--- config.mk ---
export PLATFORM = asap7
export DESIGN_NAME = lsu_mem_master
export DESIGN_NICKNAME = d
export VERILOG_FILES = /design/src/rtl/lsu_mem_master_pkg.sv /design/src/rtl/lsu_mem_master_lane_align.sv /design/src/rtl/lsu_mem_master.sv
export SDC_FILE = /design/constraint.sdc
export NUM_CORES = 1
export LEC_CHECK = 0
export ABC_AREA = 1
export BUFFER_PORTS_ARGS = -buffer_cell BUFx2_ASAP7_75t_R
export CAP_MARGIN = 10
export CORE_MARGIN = 1.5
export CORE_UTILIZATION = 50
export CORNER = BC
export DETAILED_ROUTE_END_ITERATION = 10
export PLACE_DENSITY = 0.76
export SETUP_SLACK_MARGIN = 2.0
export SLEW_MARGIN = 20
export SYNTH_ARGS = -nofsm -noshare
export SYNTH_HDL_FRONTEND = slang
export SYNTH_SLANG_ARGS = --single-unit
--- constraint.sdc ---
# times in ps, capacitances in fF
create_clock -name clk -period 292 [get_ports clk]
set_clock_uncertainty 15 [all_clocks]
set_input_delay 43.8 -clock clk [delete_from_list [all_inputs] [get_ports clk]]
set_output_delay 43.8 -clock clk [all_outputs]
set_load 0.5 [all_outputs]
--- src/rtl/lsu_mem_master_pkg.sv ---
// Shared definitions for the load/store memory master: funct3 codes, FSM states
// and the request legality check.
package riscv_lsu_defs;

  localparam logic [2:0] F3_B  = 3'd0;
  localparam logic [2:0] F3_H  = 3'd1;
  localparam logic [2:0] F3_W  = 3'd2;
  localparam logic [2:0] F3_BU = 3'd4;
  localparam logic [2:0] F3_HU = 3'd5;

  typedef enum logic [2:0] {
    ST_IDLE = 3'd0,
    ST_RD   = 3'd1,
    ST_CAP  = 3'd2,
    ST_MOD  = 3'd3,
    ST_WR   = 3'd4,
    ST_RESP = 3'd5
  } lsu_state_e;

  // Misalignment or a funct3 that is not legal for the access direction.
  function automatic logic encoding_err(input logic is_store, input logic [2:0] funct3,
                                        input logic [1:0] lane);
    logic bad;
    bad = 1'b1;
    case (funct3)
      F3_B:    bad = 1'b0;
      F3_H:    bad = lane[0];
      F3_W:    bad = (lane != 2'b00);
      F3_BU:   bad = is_store;
      F3_HU:   bad = is_store | lane[0];
      default: bad = 1'b1;
    endcase
    return bad;
  endfunction

endpackage

--- src/rtl/lsu_mem_master_lane_align.sv ---
// Combinational lane logic: load byte/half extraction with extension, and
// sub-word merge of store data into a read word (little-endian lanes).
module lsu_lane_align
  import riscv_lsu_defs::*;
(
  input  logic [31:0] word,
  input  logic [1:0]  lane,
  input  logic [2:0]  funct3,
  input  logic [31:0] wdata,
  output logic [31:0] load_data,
  output logic [31:0] merged
);

  logic [7:0]  byte_s;
  logic [15:0] half_s;

  // Lane selection and sign/zero extension of load data.
  always_comb begin
    byte_s    = 8'd0;
    half_s    = 16'd0;
    load_data = 32'd0;
    case (lane)
      2'd0:    byte_s = word[7:0];
      2'd1:    byte_s = word[15:8];
      2'd2:    byte_s = word[23:16];
      2'd3:    byte_s = word[31:24];
      default: byte_s = 8'd0;
    endcase
    if (lane[1]) begin
      half_s = word[31:16];
    end else begin
      half_s = word[15:0];
    end
    case (funct3)
      F3_B:    load_data = {{24{byte_s[7]}}, byte_s};
      F3_H:    load_data = {{16{half_s[15]}}, half_s};
      F3_W:    load_data = word;
      F3_BU:   load_data = {24'd0, byte_s};
      F3_HU:   load_data = {16'd0, half_s};
      default: load_data = 32'd0;
    endcase
  end

  // Store merge: only the addressed lane is replaced.
  always_comb begin
    merged = word;
    case (funct3)
      F3_B: begin
        case (lane)
          2'd0:    merged[7:0]   = wdata[7:0];
          2'd1:    merged[15:8]  = wdata[7:0];
          2'd2:    merged[23:16] = wdata[7:0];
          2'd3:    merged[31:24] = wdata[7:0];
          default: merged        = word;
        endcase
      end
      F3_H: begin
        if (lane[1]) begin
          merged[31:16] = wdata[15:0];
        end else begin
          merged[15:0] = wdata[15:0];
        end
      end
      F3_W:    merged = wdata;
      default: merged = word;
    endcase
  end

endmodule

--- src/rtl/lsu_mem_master.sv ---
// Load/store initiator for a synchronous-read, word-write data memory.
// One request in flight; sub-word stores use read-modify-write.
module lsu_mem_master
  import riscv_lsu_defs::*;
#(
  parameter int MEM_DEPTH = 64
) (
  input  logic        clk,
  input  logic        rst_n,
  input  logic        req_valid,
  output logic        req_ready,
  input  logic        req_we,
  input  logic [2:0]  req_funct3,
  input  logic [31:0] req_addr,
  input  logic [31:0] req_wdata,
  output logic        resp_valid,
  output logic [31:0] resp_rdata,
  output logic        resp_err,
  output logic [31:0] mem_addr,
  output logic [31:0] mem_data,
  output logic        mem_we,
  input  logic [31:0] mem_q
);

  localparam logic [29:0] DEPTH_W = 30'(MEM_DEPTH);

  lsu_state_e  state_r, next_state_s;
  logic        we_r;
  logic [2:0]  f3_r;
  logic [31:0] addr_r;
  logic [31:0] wdata_r;
  logic        mem_we_r;
  logic        accept_s;
  logic        err_s;
  logic [31:0] load_s;
  logic [31:0] merged_s;
  logic [31:0] word_idx_s;

  assign req_ready = (state_r == ST_IDLE) & rst_n;
  assign accept_s  = req_valid & req_ready;
  assign err_s     = encoding_err(req_we, req_funct3, req_addr[1:0]) |
                     (req_addr[31:2] >= DEPTH_W);
  // A reset landing mid-write must never reach memory.
  assign mem_we    = mem_we_r & rst_n;

  lsu_lane_align u_align (
    .word      (mem_q),
    .lane      (addr_r[1:0]),
    .funct3    (f3_r),
    .wdata     (wdata_r),
    .load_data (load_s),
    .merged    (merged_s)
  );

  // State register.
  always_ff @(posedge clk) begin
    if (!rst_n) begin
      state_r <= ST_IDLE;
    end else begin
      state_r <= next_state_s;
    end
  end

  // Next-state logic.
  always_comb begin
    next_state_s = state_r;
    case (state_r)
      ST_IDLE: begin
        if (accept_s) begin
          if (err_s) begin
            next_state_s = ST_RESP;
          end else if (req_we && (req_funct3 == F3_W)) begin
            next_state_s = ST_WR;
          end else begin
            next_state_s = ST_RD;
          end
        end else begin
          next_state_s = ST_IDLE;
        end
      end
      ST_RD:   next_state_s = we_r ? ST_MOD : ST_CAP;
      ST_CAP:  next_state_s = ST_RESP;
      ST_MOD:  next_state_s = ST_WR;
      ST_WR:   next_state_s = ST_RESP;
      ST_RESP: next_state_s = ST_IDLE;
      default: next_state_s = ST_IDLE;
    endcase
  end

  // Word index comes from the live request at acceptance, else from the capture.
  always_comb begin
    if (state_r == ST_IDLE) begin
      word_idx_s = {2'b00, req_addr[31:2]};
    end else begin
      word_idx_s = {2'b00, addr_r[31:2]};
    end
  end

  // Request capture, memory-side and response registers, all aligned to next state.
  always_ff @(posedge clk) begin
    if (!rst_n) begin
      we_r       <= 1'b0;
      f3_r       <= 3'd0;
      addr_r     <= 32'd0;
      wdata_r    <= 32'd0;
      mem_we_r   <= 1'b0;
      mem_addr   <= 32'd0;
      mem_data   <= 32'd0;
      resp_valid <= 1'b0;
      resp_err   <= 1'b0;
      resp_rdata <= 32'd0;
    end else begin
      if (accept_s) begin
        we_r    <= req_we;
        f3_r    <= req_funct3;
        addr_r  <= req_addr;
        wdata_r <= req_wdata;
      end
      mem_we_r   <= (next_state_s == ST_WR);
      resp_valid <= (next_state_s == ST_RESP);
      if ((next_state_s == ST_RD) || (next_state_s == ST_WR)) begin
        mem_addr <= word_idx_s;
      end
      if ((state_r == ST_IDLE) && (next_state_s == ST_WR)) begin
        mem_data <= req_wdata;
      end else if (state_r == ST_MOD) begin
        mem_data <= merged_s;
      end
      if (accept_s) begin
        resp_err <= err_s;
      end else if (state_r == ST_RESP) begin
        resp_err <= 1'b0;
      end
      if (state_r == ST_CAP) begin
        resp_rdata <= load_s;
      end else if (state_r == ST_RESP) begin
        resp_rdata <= 32'd0;
      end
    end
  end

endmodule

; Yosys cells after proc, flatten, opt, wreduce, memory -nomap -nowiden
; Cells that the tools add are included.
[op_classes]
n_lt_le_gt_ge = 1
eq_ne = 19
mux = 23
bitwise_logic = 5
reduce_logical = 12
[ops]
columns = operator, count
row1 = $pmux 32 s5, 1
row2 = $mux 32, 4
row3 = $pmux 32 s3, 1
row4 = $mux 16, 3
row5 = $mux 8, 4
row6 = $pmux 8 s4, 1
row7 = $ge 30x7->1 const B, 1
row8 = $mux 30, 1
row9 = $eq 3x3->1 const B, 8
row10 = $eq 3x1->1 const B, 4
row11 = $eq 3x2->1 const B, 4
row12 = $pmux 3 s4, 1
row13 = $logic_not 3->1, 3
row14 = $mux 3, 3
row15 = $reduce_bool 2->1, 4
row16 = $pmux 1 s5, 1
row17 = $eq 2x2->1 const B, 2
row18 = $and 1x1->1, 3
row19 = $mux 1, 3
row20 = $eq 2x1->1 const B, 1
row21 = $logic_and 1x1->1, 2
row22 = $logic_not 2->1, 1
row23 = $or 1x1->1, 2
row24 = $reduce_or 2->1, 1
row25 = $logic_or 1x1->1, 1
[totals]
ff_bits = 170
in_bits = 103
out_inout_bits = 100

; Depth between registers and ports, before layout
; Gate-level depths: netlist of the first run.
[depth]
ltp_word = 9
mapped_depth = 11
ltp_nobuf = 11

; Cells and area by module
; From an unflattened synthesis of the first run, not the netlist that was laid out.
[hier_totals]
cells_unflattened = 1345
area_unflattened_um2 = 157.741
[by_module_without_submodules]
columns = mod, n_inst, cells_each, area_each_um2, seq_area_each_um2
row1 = lsu_mem_master, 1, 970, 118.156, 48.989
row2 = lsu_lane_align, 1, 375, 39.585, 0.000

; Worst setup path after synthesis of the first run
; Ideal clock, no wire load.
[synth_path]
path_kind = reg2reg
startpoint = register state_r[2]
endpoint = register mem_addr[10]
setup_time_ps = 13.9
arrival_time_ps = 224.1
required_time_ps = 263.1
slack_ps = 39.0
stages_incl_launch_ff = 10
path_buffers = 3
period_less_slack_ps = 253.0
cell_sequence = DFFHQNx1 > AND3x1 > AND3x1 > BUFx3 > OAI21x1 > NAND3x1 > BUFx3 > BUFx4f > NAND3x1 > AOI21x1
[synth_via]
elab_chain_cells = 7
elab_cells_between_ends = 14
classes_between = eq/ne (6) / mux (3) / bitwise (2) / reduce/logical (3)
[synth_lines]
columns = element, line
row1 = from (decl), lsu_mem_master.sv:27  ; lsu_state_e state_r, next_state_s;
row2 = from (signal assigned), lsu_mem_master.sv:60  ; state_r <= next_state_s;
row3 = $logic_not 3->1, "lsu_mem_master.sv:39, lsu_mem_master.sv:67, lsu_mem_master.sv:92"
row4 = $and 1x1->1, lsu_mem_master.sv:39  ; assign req_ready = (state_r == ST_IDLE) & rst_n;
row5 = $and 1x1->1, lsu_mem_master.sv:40  ; assign accept_s = req_valid & req_ready;
row6 = $mux 3, lsu_mem_master.sv:69  ; if (accept_s) begin
row7 = $pmux 3 s4, lsu_mem_master.sv:67  ; case (state_r)
row8 = $eq 3x1->1 / $eq 3x3->1 (equally long branches), lsu_mem_master.sv:121  ; if ((next_state_s == ST_RD) || (next_state_s == ST_WR)) begin
row9 = $logic_or 1x1->1, lsu_mem_master.sv:121
row10 = to (signal assigned), lsu_mem_master.sv:122  ; mem_addr <= word_idx_s;
row11 = to (decl), lsu_mem_master.sv:19  ; output logic [31:0] mem_addr,
; Parallel ways exist; a longest one is shown, timed or not.
; A chain may end at the register's enable or synchronous reset.

; Final worst setup path of the first run
[layout_path]
startpoint = register state_r[2]
endpoint = register mem_data[16]
[layout_via]
elab_chain_cells = 8
elab_cells_between_ends = 14
classes_between = eq/ne (5) / mux (3) / bitwise (2) / reduce/logical (4)
[layout_lines]
columns = element, line
row1 = $logic_not 3->1, "lsu_mem_master.sv:39, lsu_mem_master.sv:67, lsu_mem_master.sv:124"
row2 = $and 1x1->1, lsu_mem_master.sv:39
row3 = $and 1x1->1, lsu_mem_master.sv:40
row4 = $mux 3, lsu_mem_master.sv:69
row5 = $pmux 3 s4, lsu_mem_master.sv:67
row6 = $eq 3x3->1, lsu_mem_master.sv:124  ; if ((state_r == ST_IDLE) && (next_state_s == ST_WR)) begin
row7 = $logic_and 1x1->1, lsu_mem_master.sv:124
row8 = $mux 32 / $reduce_bool 2->1 (equally long branches), -
row9 = to (signal assigned), lsu_mem_master.sv:125  ; mem_data <= req_wdata;
row10 = to (signal assigned), lsu_mem_master.sv:127  ; mem_data <= merged_s;
row11 = to (decl), lsu_mem_master.sv:20  ; output logic [31:0] mem_data,
; Parallel ways exist; a longest one is shown, timed or not.

==> results of run 1 <==
==> layout make-up <==
class                      instances  area, µm²  area share
inverter                         160      7.057     0.03973
multi-input combinational        769      81.08      0.4565
clock buffer                      21      4.389     0.02471
sequential                       168      48.99      0.2758
tap                              124      3.616     0.02036
timing repair buffer             417      31.65      0.1782
tie                                2    0.08748   0.0004925
clock inverter                     9     0.7582    0.004268
==> flip-flops by register name, indices dropped and copies added (netlist names) <==
| register | flops |
|---|---|
| mem_data | 32 |
| resp_err | 1 |
| resp_valid | 1 |
| we_r | 1 |
| mem_we_r | 1 |
| mem_addr | 30 |
| addr_r | 32 |
| state_r | 3 |
| wdata_r | 32 |
| f3_r | 3 |
| resp_rdata | 32 |
==> through the flow <==
step,hold slack [ps],std cells,setup WS (ps),instance area [µm²]
finish,2.939,1670,7.109,177.6
global route,0.5003,1670,2.676,177.6
CTS,0.1086,1668,24.21,177.5
detailed placement,22.79,1461,20.19,159.4
global placement,22.32,1461,23.34,159.4
floorplan,21.53,1184,39.03,143.8
==> repair_timing <==
item                       in CTS  in global routing
setup endpoints to repair       0                  0
hold endpoints to repair      152                  2
hold buffers                  177                  2
==> cell usage in the layout, fill, tap and decap left out, types with 40 or more instances in the layout <==
| cell | count |
|---|---|
| DFFHQNx1 | 168 |
| AOI21x1 | 83 |
| AO21x1 | 107 |
| NOR2x1 | 140 |
| INVx1 | 157 |
| OA211x2 | 44 |
| NAND3x1 | 40 |
| BUFx2 | 379 |
| NAND2x1 | 123 |
| AND3x1 | 52 |
| OAI21x1 | 80 |
==> report_power, final <==
group          internal (mW)  switching [mW]  total [mW]
combinational          0.554           0.854        1.41
sequential              1.09          0.0756        1.17
clock                  0.442           0.352       0.794
==> worst max path at each step <==
stage,to,slack (ps),cells after the start
floorplan,mem_addr[10],39,9
global route,mem_data[16],3,8
CTS,mem_addr[0],24,8
finish,mem_data[16],7,8
detailed placement,mem_addr[4],20,8
global placement,mem_addr[1],23,8
==> critical path, cell delays in order (launching register included) <==
cell and delay (ps):
DFFHQNx1 51, AND3x2 29, BUFx6f 36, INVx1 19, BUFx6f 30, OAI21x1 15
OAI21x1 14, NOR2x1 12, NOR2x1 10
==> kinds of logic (layout without fill, tap and decap cells) <==
kind of cell,after synthesis,count (layout),share of synthesized area
DFF,168,168,0.3408
buffers and inverters,245,607,0.09617
other,1,2,0.0003043
and+or+nand+nor,399,399,0.2709
AOI/OAI and AO/OA,370,370,0.2917
==> routing by layer <==
layer | global-route usage | vias to the layer above | wire [µm]
M7 | 0 | - | 0
M6 | 0 | 0 | 0
M5 | 0.03241 | 0 | 145
M4 | 0.03808 | 128 | 422
M3 | 0.2138 | 768 | 1731
M2 | 0.2404 | 6208 | 1301
M1 | - | 4601 | -
==> results.yml, run 1 <==
routing:
  drtPass1Iterations: 4
  drc: 0
  wl_per_cell_um: 2.156
  drtAntennaViolNets: 0
  via_count: 11710
  drt_iter0_markers: 259
  avgViaCountPerCell: 7.009
  wirelength_um: 3600
finish:
  diodes: 0
  final_util: 0.6278
  syn_to_final_growth_pct: 23.58
  drive_gt1_frac: 0.3383
  nFillCells: 1441
  nets: 1638
floorplanning:
  dieArea_um2: 398.2
  rows: 62
  dieHeight_um: 19.95
  start_util: 0.5080
  die_x_um: 19.95
  core_area_um2: 282.9
  io_pins: 203
setup_path:
  critical_path_class: "register to register"
  reg2reg_slack_ps: 7
  reg2regPathDepth: 8
  cp-end-kind: "register"
  r2r-start: "state_r[2]"
  crit_path_start_kind: "register"
  cp.required_ps: 338
  worstReg2RegEnd: "mem_data[16]"
  arrival_ps: 331
  crit_start: "state_r[2]"
  crit_fanout: 84
clocking:
  cts_buffers: 17
  clkSinkCount: 168
  cts_setup_buffers: 0
  cts_tree: "built"
  cts.clk_slew.worst_paths_ps: 13
  root_buffer: "BUFx4"
  clock_tree.buffer_depth: 2
  cts-resized-gates: 0
  clock_latency_ps: 66
  cts-htree-levels: 4
power_and_ir_drop:
  powerDensity_nw_per_um2: 18970
  worst_ir_drop_vdd_v: 0.007091
  power_mw: 3.370
  p_leak_nw: 108.1
worst_hold_path:
  min_from: "req_wdata[18]"
  hold_depth: 6
  min_to: "mem_data[18]"
  hold_path_class: "primary input to register"
timing:
  setup_tns_ps: 0
  worst_slew_pin_slew_ps: 164.1
  slew_violations: 0
  finalCritPeriodShare: 0.9757
  setup-violations-final: 0
  fmaxAchievable_ghz: 3.510
  rsz0062_at_grt: "no"
  max-slew-margin-rel: 0.4872
  final.min_clock_period_ps: 284.9
  final_hold_viol_count: 0
grt:
  grt_max_degree: 85
  grt_overflow: 0
  grt_use_total: 0.1076
  grt_pass1_wl_um: 5596
  grt_pass1_vias: 10790
synth:
  yosys.area.top_type: "DFFHQNx1"
  avgSynthCellArea_um2: 0.1215
  ys_top_cells_by_area: "DFFHQNx1 34%, NOR2x1 8.5%, NAND2x1 7.5%"
  synth_top_area_frac: 0.3408
  async_flop_share: 0
  synthCells: 1183
  yosys_warnings: 1
  synth_ff_type: "DFFHQNx1"
  synth_most_common_cell: "DFFHQNx1"
  synth.distinct_cells: 31
  ys_seq_area_frac: 0.3408
  ys_ff_latch: 168
  syn-cell-area_um2: 143.7
  ys_top_cells_by_count: "168 x DFFHQNx1, 158 x INVx1, 140 x NOR2x1"
placed_design:
  portBuffers: 200
  place.gp.congestion: 0.5919
  hpwl_um: 2636
job:
  maxCapViolations: 0
outcome:
  outcome: "finished clean"
No activity file was read; power rests on OpenSTA's default activity.
==> run 2, diff against run 1 <==
PLACE_DENSITY = 0.75   (was 0.76)
SYNTH_HIERARCHICAL = 1   (was unset)
SYNTH_MINIMUM_KEEP_SIZE = 0   (was unset)
==> results.yml, run 2 <==
synth:
  ys_seq_area_frac: 0.3106
  synth_top_area_frac: 0.3106
  yosys_warnings: 33
  async_flop_share: 0
  ys_top_cells_by_area: "DFFHQNx1 31%, AND3x1 8.7%, OAI21x1 8.3%"
  syn-cell-area_um2: 157.7
  ys_top_cells_by_count: "195 x INVx1, 168 x DFFHQNx1, 157 x AND3x1"
  ys_ff_latch: 168
  avgSynthCellArea_um2: 0.1173
  synth.distinct_cells: 30
  synth_ff_type: "DFFHQNx1"
  synthCells: 1345
  yosys.area.top_type: "DFFHQNx1"
  synth_most_common_cell: "INVx1"
power_and_ir_drop:
  power.internal_mw: 2.244
  seqPwrFrac: 0.317
  power_mw: 3.672
  switching_share: 0.3890
  combPwrFrac: 0.437
  p_sw_mw: 1.428
  power_frac_clock: 0.246
  powerDensity_nw_per_um2: 19320
  p_leak_nw: 121.9
  worst_ir_drop_vdd_v: 0.007133
timing:
  hold_ws_ps: 3.979
  rsz0062_at_grt: "no"
  setup_tns_ps: 0
  fmaxAchievable_ghz: 3.739
  final_hold_viol_count: 0
  slew_violations: 0
  max-slew-margin-rel: 0.4892
  worst_slew_pin_slew_ps: 163.5
  final.min_clock_period_ps: 267.4
  setup-violations-final: 0
  finalCritPeriodShare: 0.9158
routing:
  wl_per_cell_um: 2.207
  avgViaCountPerCell: 7.215
  drc: 0
  drt_iter0_markers: 237
  m2_length_um: 1393
  via_count: 12980
  wirelength_um: 3970
  dr_wl_m3_um: 2006
  wl_m4_um: 414
  drtAntennaViolNets: 0
  drtPass1Iterations: 4
clocking:
  cts.clk_slew.worst_paths_ps: 14
  clock_tree.buffer_depth: 2
  cts_buffers: 17
  cts-htree-levels: 4
  cts-resized-gates: 0
  clkSinkCount: 168
  cts_setup_buffers: 0
  clock_latency_ps: 65
  root_buffer: "BUFx4"
  cts_tree: "built"
finish:
  nets: 1760
  fin_area_um2: 190.1
  diodes: 0
  nFillCells: 1641
  syn_to_final_growth_pct: 20.48
  drive_gt1_frac: 0.3212
  layout_commonest_cell: "BUFx2"
  final_cell_mix: "362 x BUFx2, 195 x INVx1, 167 x DFFHQNx1"
placed_design:
  place_area_um2: 171.0
  portBuffers: 200
  hpwl_um: 2849
  place.gp.congestion: 0.5904
setup_path:
  cp_cell_sequence: "INVx2, AND3x1, NOR2x1, NAND2x1, AOI21x1, NAND3x2, BUFx6f, NAND3x1, AOI21x1"
  cp_slowest_stage_delay_ps: 58
  crit_path_start_kind: "register"
  r2r-start: "state_r[1]"
  cp-end-kind: "register"
  cp_common_cell: "AOI21x1"
  crit_fanout: 34
  cp.required_ps: 326
  crit_start: "state_r[1]"
  arrival_ps: 301
  critical_path_class: "register to register"
  cp_slowest_cell: "DFFHQNx2"
outcome:
  outcome: "finished clean"
floorplanning:
  dieArea_um2: 431.0
  die_x_um: 20.76
  dieHeight_um: 20.76
  rows: 65
  start_util: 0.5075
  io_pins: 203
  core_area_um2: 310.8
grt:
  grt_pass1_vias: 12100
  grt_overflow: 0
  grt_max_degree: 72
  grt_pass1_wl_um: 6232
  grt_use_total: 0.1107
worst_hold_path:
  hold_path_class: "primary input to register"
  min_from: "req_wdata[29]"
job:
  maxCapViolations: 0
## run 2: cell count changes in the layout (fill, tap and decap cells not counted), moves of 17 or more
| cell | before | now |
|---|---|---|
| OAI21x1 | 80 | 112 |
| OA211x2 | 44 | 0 |
| BUFx2 | 379 | 362 |
| NAND3x1 | 40 | 66 |
| AOI21x1 | 83 | 106 |
| AND3x1 | 52 | 157 |
| NOR2x1 | 140 | 47 |
| OAI22x1 | 17 | 0 |
| AND2x2 | 17 | 45 |
| AO21x1 | 107 | 137 |
| AO32x1 | 0 | 32 |
| INVx1 | 157 | 195 |
| NAND2x1 | 123 | 102 |
## run 2: per-layer routing
layer,track usage,share of wire
M7,0,0
M2,0.2444,0.35
M5,0.03158,0.039
M6,0,0
M3,0.2306,0.51
M4,0.02959,0.10
## run 2: final timing paths
path,to,slack [ps],cells past startpoint
min,wdata_r[29],4,4
max,mem_addr[23],25,9
min reg2reg,mem_data[20],21,1
max reg2reg,mem_addr[23],25,9
## run 2: cell families after synthesis
| logic type | count (synthesis) | synth area share |
|---|---|---|
| simple gates | 459 | 0.2998 |
| compound gates | 407 | 0.2754 |
| buf+inv | 310 | 0.1140 |
| flops | 168 | 0.3106 |
| other cells | 1 | 0.0002773 |
## run 2: what timing repair did
item                       CTS  global route
hold buffers               160             3
setup endpoints to repair    0             0
hold endpoints to repair    92             3
## run 2: area by class of cell
class	count	area, µm²	area share
multi-input combinational	866	90.94	0.4785
sequential	168	49.00	0.2578
timing repair buffer	398	29.89	0.1573
inverter	204	9.142	0.04810
clock buffer	20	4.680	0.02463
tap	130	3.791	0.01995
clock inverter	11	2.522	0.01327
tie	2	0.08748	0.0004603
## run 2: power groups by stage
| stage | Sequential, mW | Combinational (mW) | Clock (mW) |
|---|---|---|---|
| 2_1_floorplan | 1.19 | 1.30 | 0 |
| 3_3_place_gp | 1.19 | 1.53 | 0 |
| 3_5_place_dp | 1.20 | 1.54 | 0 |
| 4_1_cts | 1.17 | 1.60 | 0.909 |
| 5_1_grt | 1.17 | 1.68 | 0.932 |
| 6_report | 1.16 | 1.61 | 0.903 |
## run 2: through the flow
stage / setup WS, ps / util / std cells
2_1_floorplan: 54.02 / - / 1346
3_3_place_gp: 25.48 / 0.5500 / 1605
3_5_place_dp: 19.54 / 0.5500 / 1605
4_1_cts: 23.97 / 0.6107 / 1796
5_1_grt: 15.04 / 0.6114 / 1799
6_report: 24.58 / 0.6114 / 1799
## run 2: critical path, delay by kind of cell, from the launching register on
| family | cells | cell delay (ps) |
|---|---|---|
| buffers and inverters | 2 | 40 |
| and+or+nand+nor | 5 | 93 |
| AOI/OAI and AO/OA | 2 | 24 |
| DFF | 1 | 58 |
==> run 3, diff against run 2 <==
CELL_PAD_IN_SITES_DETAIL_PLACEMENT = 1   (was unset)
CELL_PAD_IN_SITES_GLOBAL_PLACEMENT = 2   (was unset)
CORE_UTILIZATION = 36   (was 50)
PLACE_DENSITY = 0.84   (was 0.75)
==> results.yml, run 3 (synthesis results as in run 2) <==
finish:
  layout_commonest_cell: "BUFx2"
  multi_input_area_um2: 90.94
  final_cell_mix: "400 x BUFx2, 195 x INVx1, 167 x DFFHQNx1"
  final_util: 0.4461
  stdcell_count: 1870
  drive_gt1_frac: 0.3397
  nets: 1807
  syn_to_final_growth_pct: 22.86
  seq_area_um2: 49.00
  diodes: 0
  fin_area_um2: 193.8
  nFillCells: 3037
power_and_ir_drop:
  power.internal_mw: 2.297
  switching_share: 0.3858
  p_leak_nw: 125.4
  worst_ir_drop_vdd_v: 0.006119
  powerDensity_nw_per_um2: 19300
  combPwrFrac: 0.447
  power_frac_clock: 0.241
  p_sw_mw: 1.443
  seqPwrFrac: 0.313
timing:
  setup-violations-final: 0
  hold_ws_ps: 5.992
  worst_slew_pin_slew_ps: 182.9
  slew_violations: 0
  final_hold_viol_count: 0
  fmaxAchievable_ghz: 3.581
  finalCritPeriodShare: 0.9563
  max-slew-margin-rel: 0.4283
  final.min_clock_period_ps: 279.2
  setup_tns_ps: 0
  rsz0062_at_grt: "no"
floorplanning:
  start_util: 0.3631
  rows: 77
  die_x_um: 23.93
  dieArea_um2: 572.7
  core_area_um2: 434.5
  dieHeight_um: 23.93
  io_pins: 203
placed_design:
  dp.cells: 1633
  portBuffers: 200
  place.gp.congestion: 0.5581
  hpwl_um: 3339
  place_area_um2: 172.1
routing:
  wirelength_um: 4770
  via_count: 13480
  wl_per_cell_um: 2.551
  drc: 0
  drtPass1Iterations: 4
  drt_iter0_markers: 281
  avgViaCountPerCell: 7.207
  drtAntennaViolNets: 0
grt:
  grt_overflow: 0
  grt_pass1_wl_um: 7169
  grt_pass1_vias: 12880
  grt_use_total: 0.1010
  grt_max_degree: 136
setup_path:
  crit_fanout: 21
  crit_start: "state_r[1]"
  r2r-start: "state_r[1]"
  cp_slowest_cell: "DFFHQNx2"
  cp.required_ps: 338
  critical_path_class: "register to register"
  cp-end-kind: "register"
  cp_cell_sequence: "AND4x2, BUFx3, NAND2x1, NAND2x1, NAND3x1, BUFx6f, NAND3x1, AOI21x1"
  crit_path_start_kind: "register"
  arrival_ps: 326
  cp_slowest_stage_delay_ps: 65
clocking:
  clock_tree.buffer_depth: 2
  cts.clk_slew.worst_paths_ps: 15
  clock_latency_ps: 68
  clkSinkCount: 168
  cts-htree-levels: 4
  cts_buffers: 17
  root_buffer: "BUFx4"
  cts_tree: "built"
outcome:
  outcome: "finished clean"
worst_hold_path:
  hold_path_class: "primary input to register"
  min_from: "req_funct3[2]"
job:
  maxCapViolations: 0
## run 3: worst paths after layout
path                   to  slack (ps)  cells past startpoint
max reg2reg  mem_addr[24]          13                      8
max          mem_addr[24]          13                      8
min               f3_r[2]           6                      4
min reg2reg  mem_data[28]          21                      1
## run 3: power groups by stage
stage	combinational [mW]	sequential, mW	clock, mW
floorplan	1.30	1.19	0
global placement	1.57	1.20	0
detailed placement	1.58	1.20	0
CTS	1.67	1.17	0.907
global route	1.75	1.18	0.939
finish	1.67	1.17	0.900
## run 3: metrics by stage
step	total power [mW]	setup slack (ps)
floorplan	2.489	54.02
global placement	2.769	18.66
detailed placement	2.778	16.59
CTS	3.744	17.03
global route	3.863	3.948
finish	3.740	12.76
## run 3: per-layer routing
layer,global-route usage,wire (µm),up-vias
M1,-,-,5156
M2,0.2240,1819,7499
M3,0.2053,2345,679
M4,0.03793,431,143
M5,0.02499,173,0
M6,0,0,0
M7,0,0,-
## run 3: layout make-up
cell class / count / share of cell area
Sequential cell: 168 / 0.2529
Clock inverter: 9 / 0.005567
Tap cell: 154 / 0.02317
Clock buffer: 22 / 0.02596
Multi-Input combinational cell: 866 / 0.4692
Tie cell: 2 / 0.0004514
Inverter: 204 / 0.04717
Timing Repair Buffer: 445 / 0.1756
## run 3: critical path, delay by kind of cell, from the launching register on
kind                   cells  cell delay [ps]
buffers and inverters      2               41
flip-flops                 1               65
AND/OR/NAND/NOR            5              113
AO/OA/AOI/OAI              1                9
## run 3: what timing repair did
item	4_1_cts	5_1_grt
hold buffers	198	3
hold endpoints to repair	124	3
gates resized for setup	0	0
endpoints found under the setup margin	0	8
setup buffers	0	3
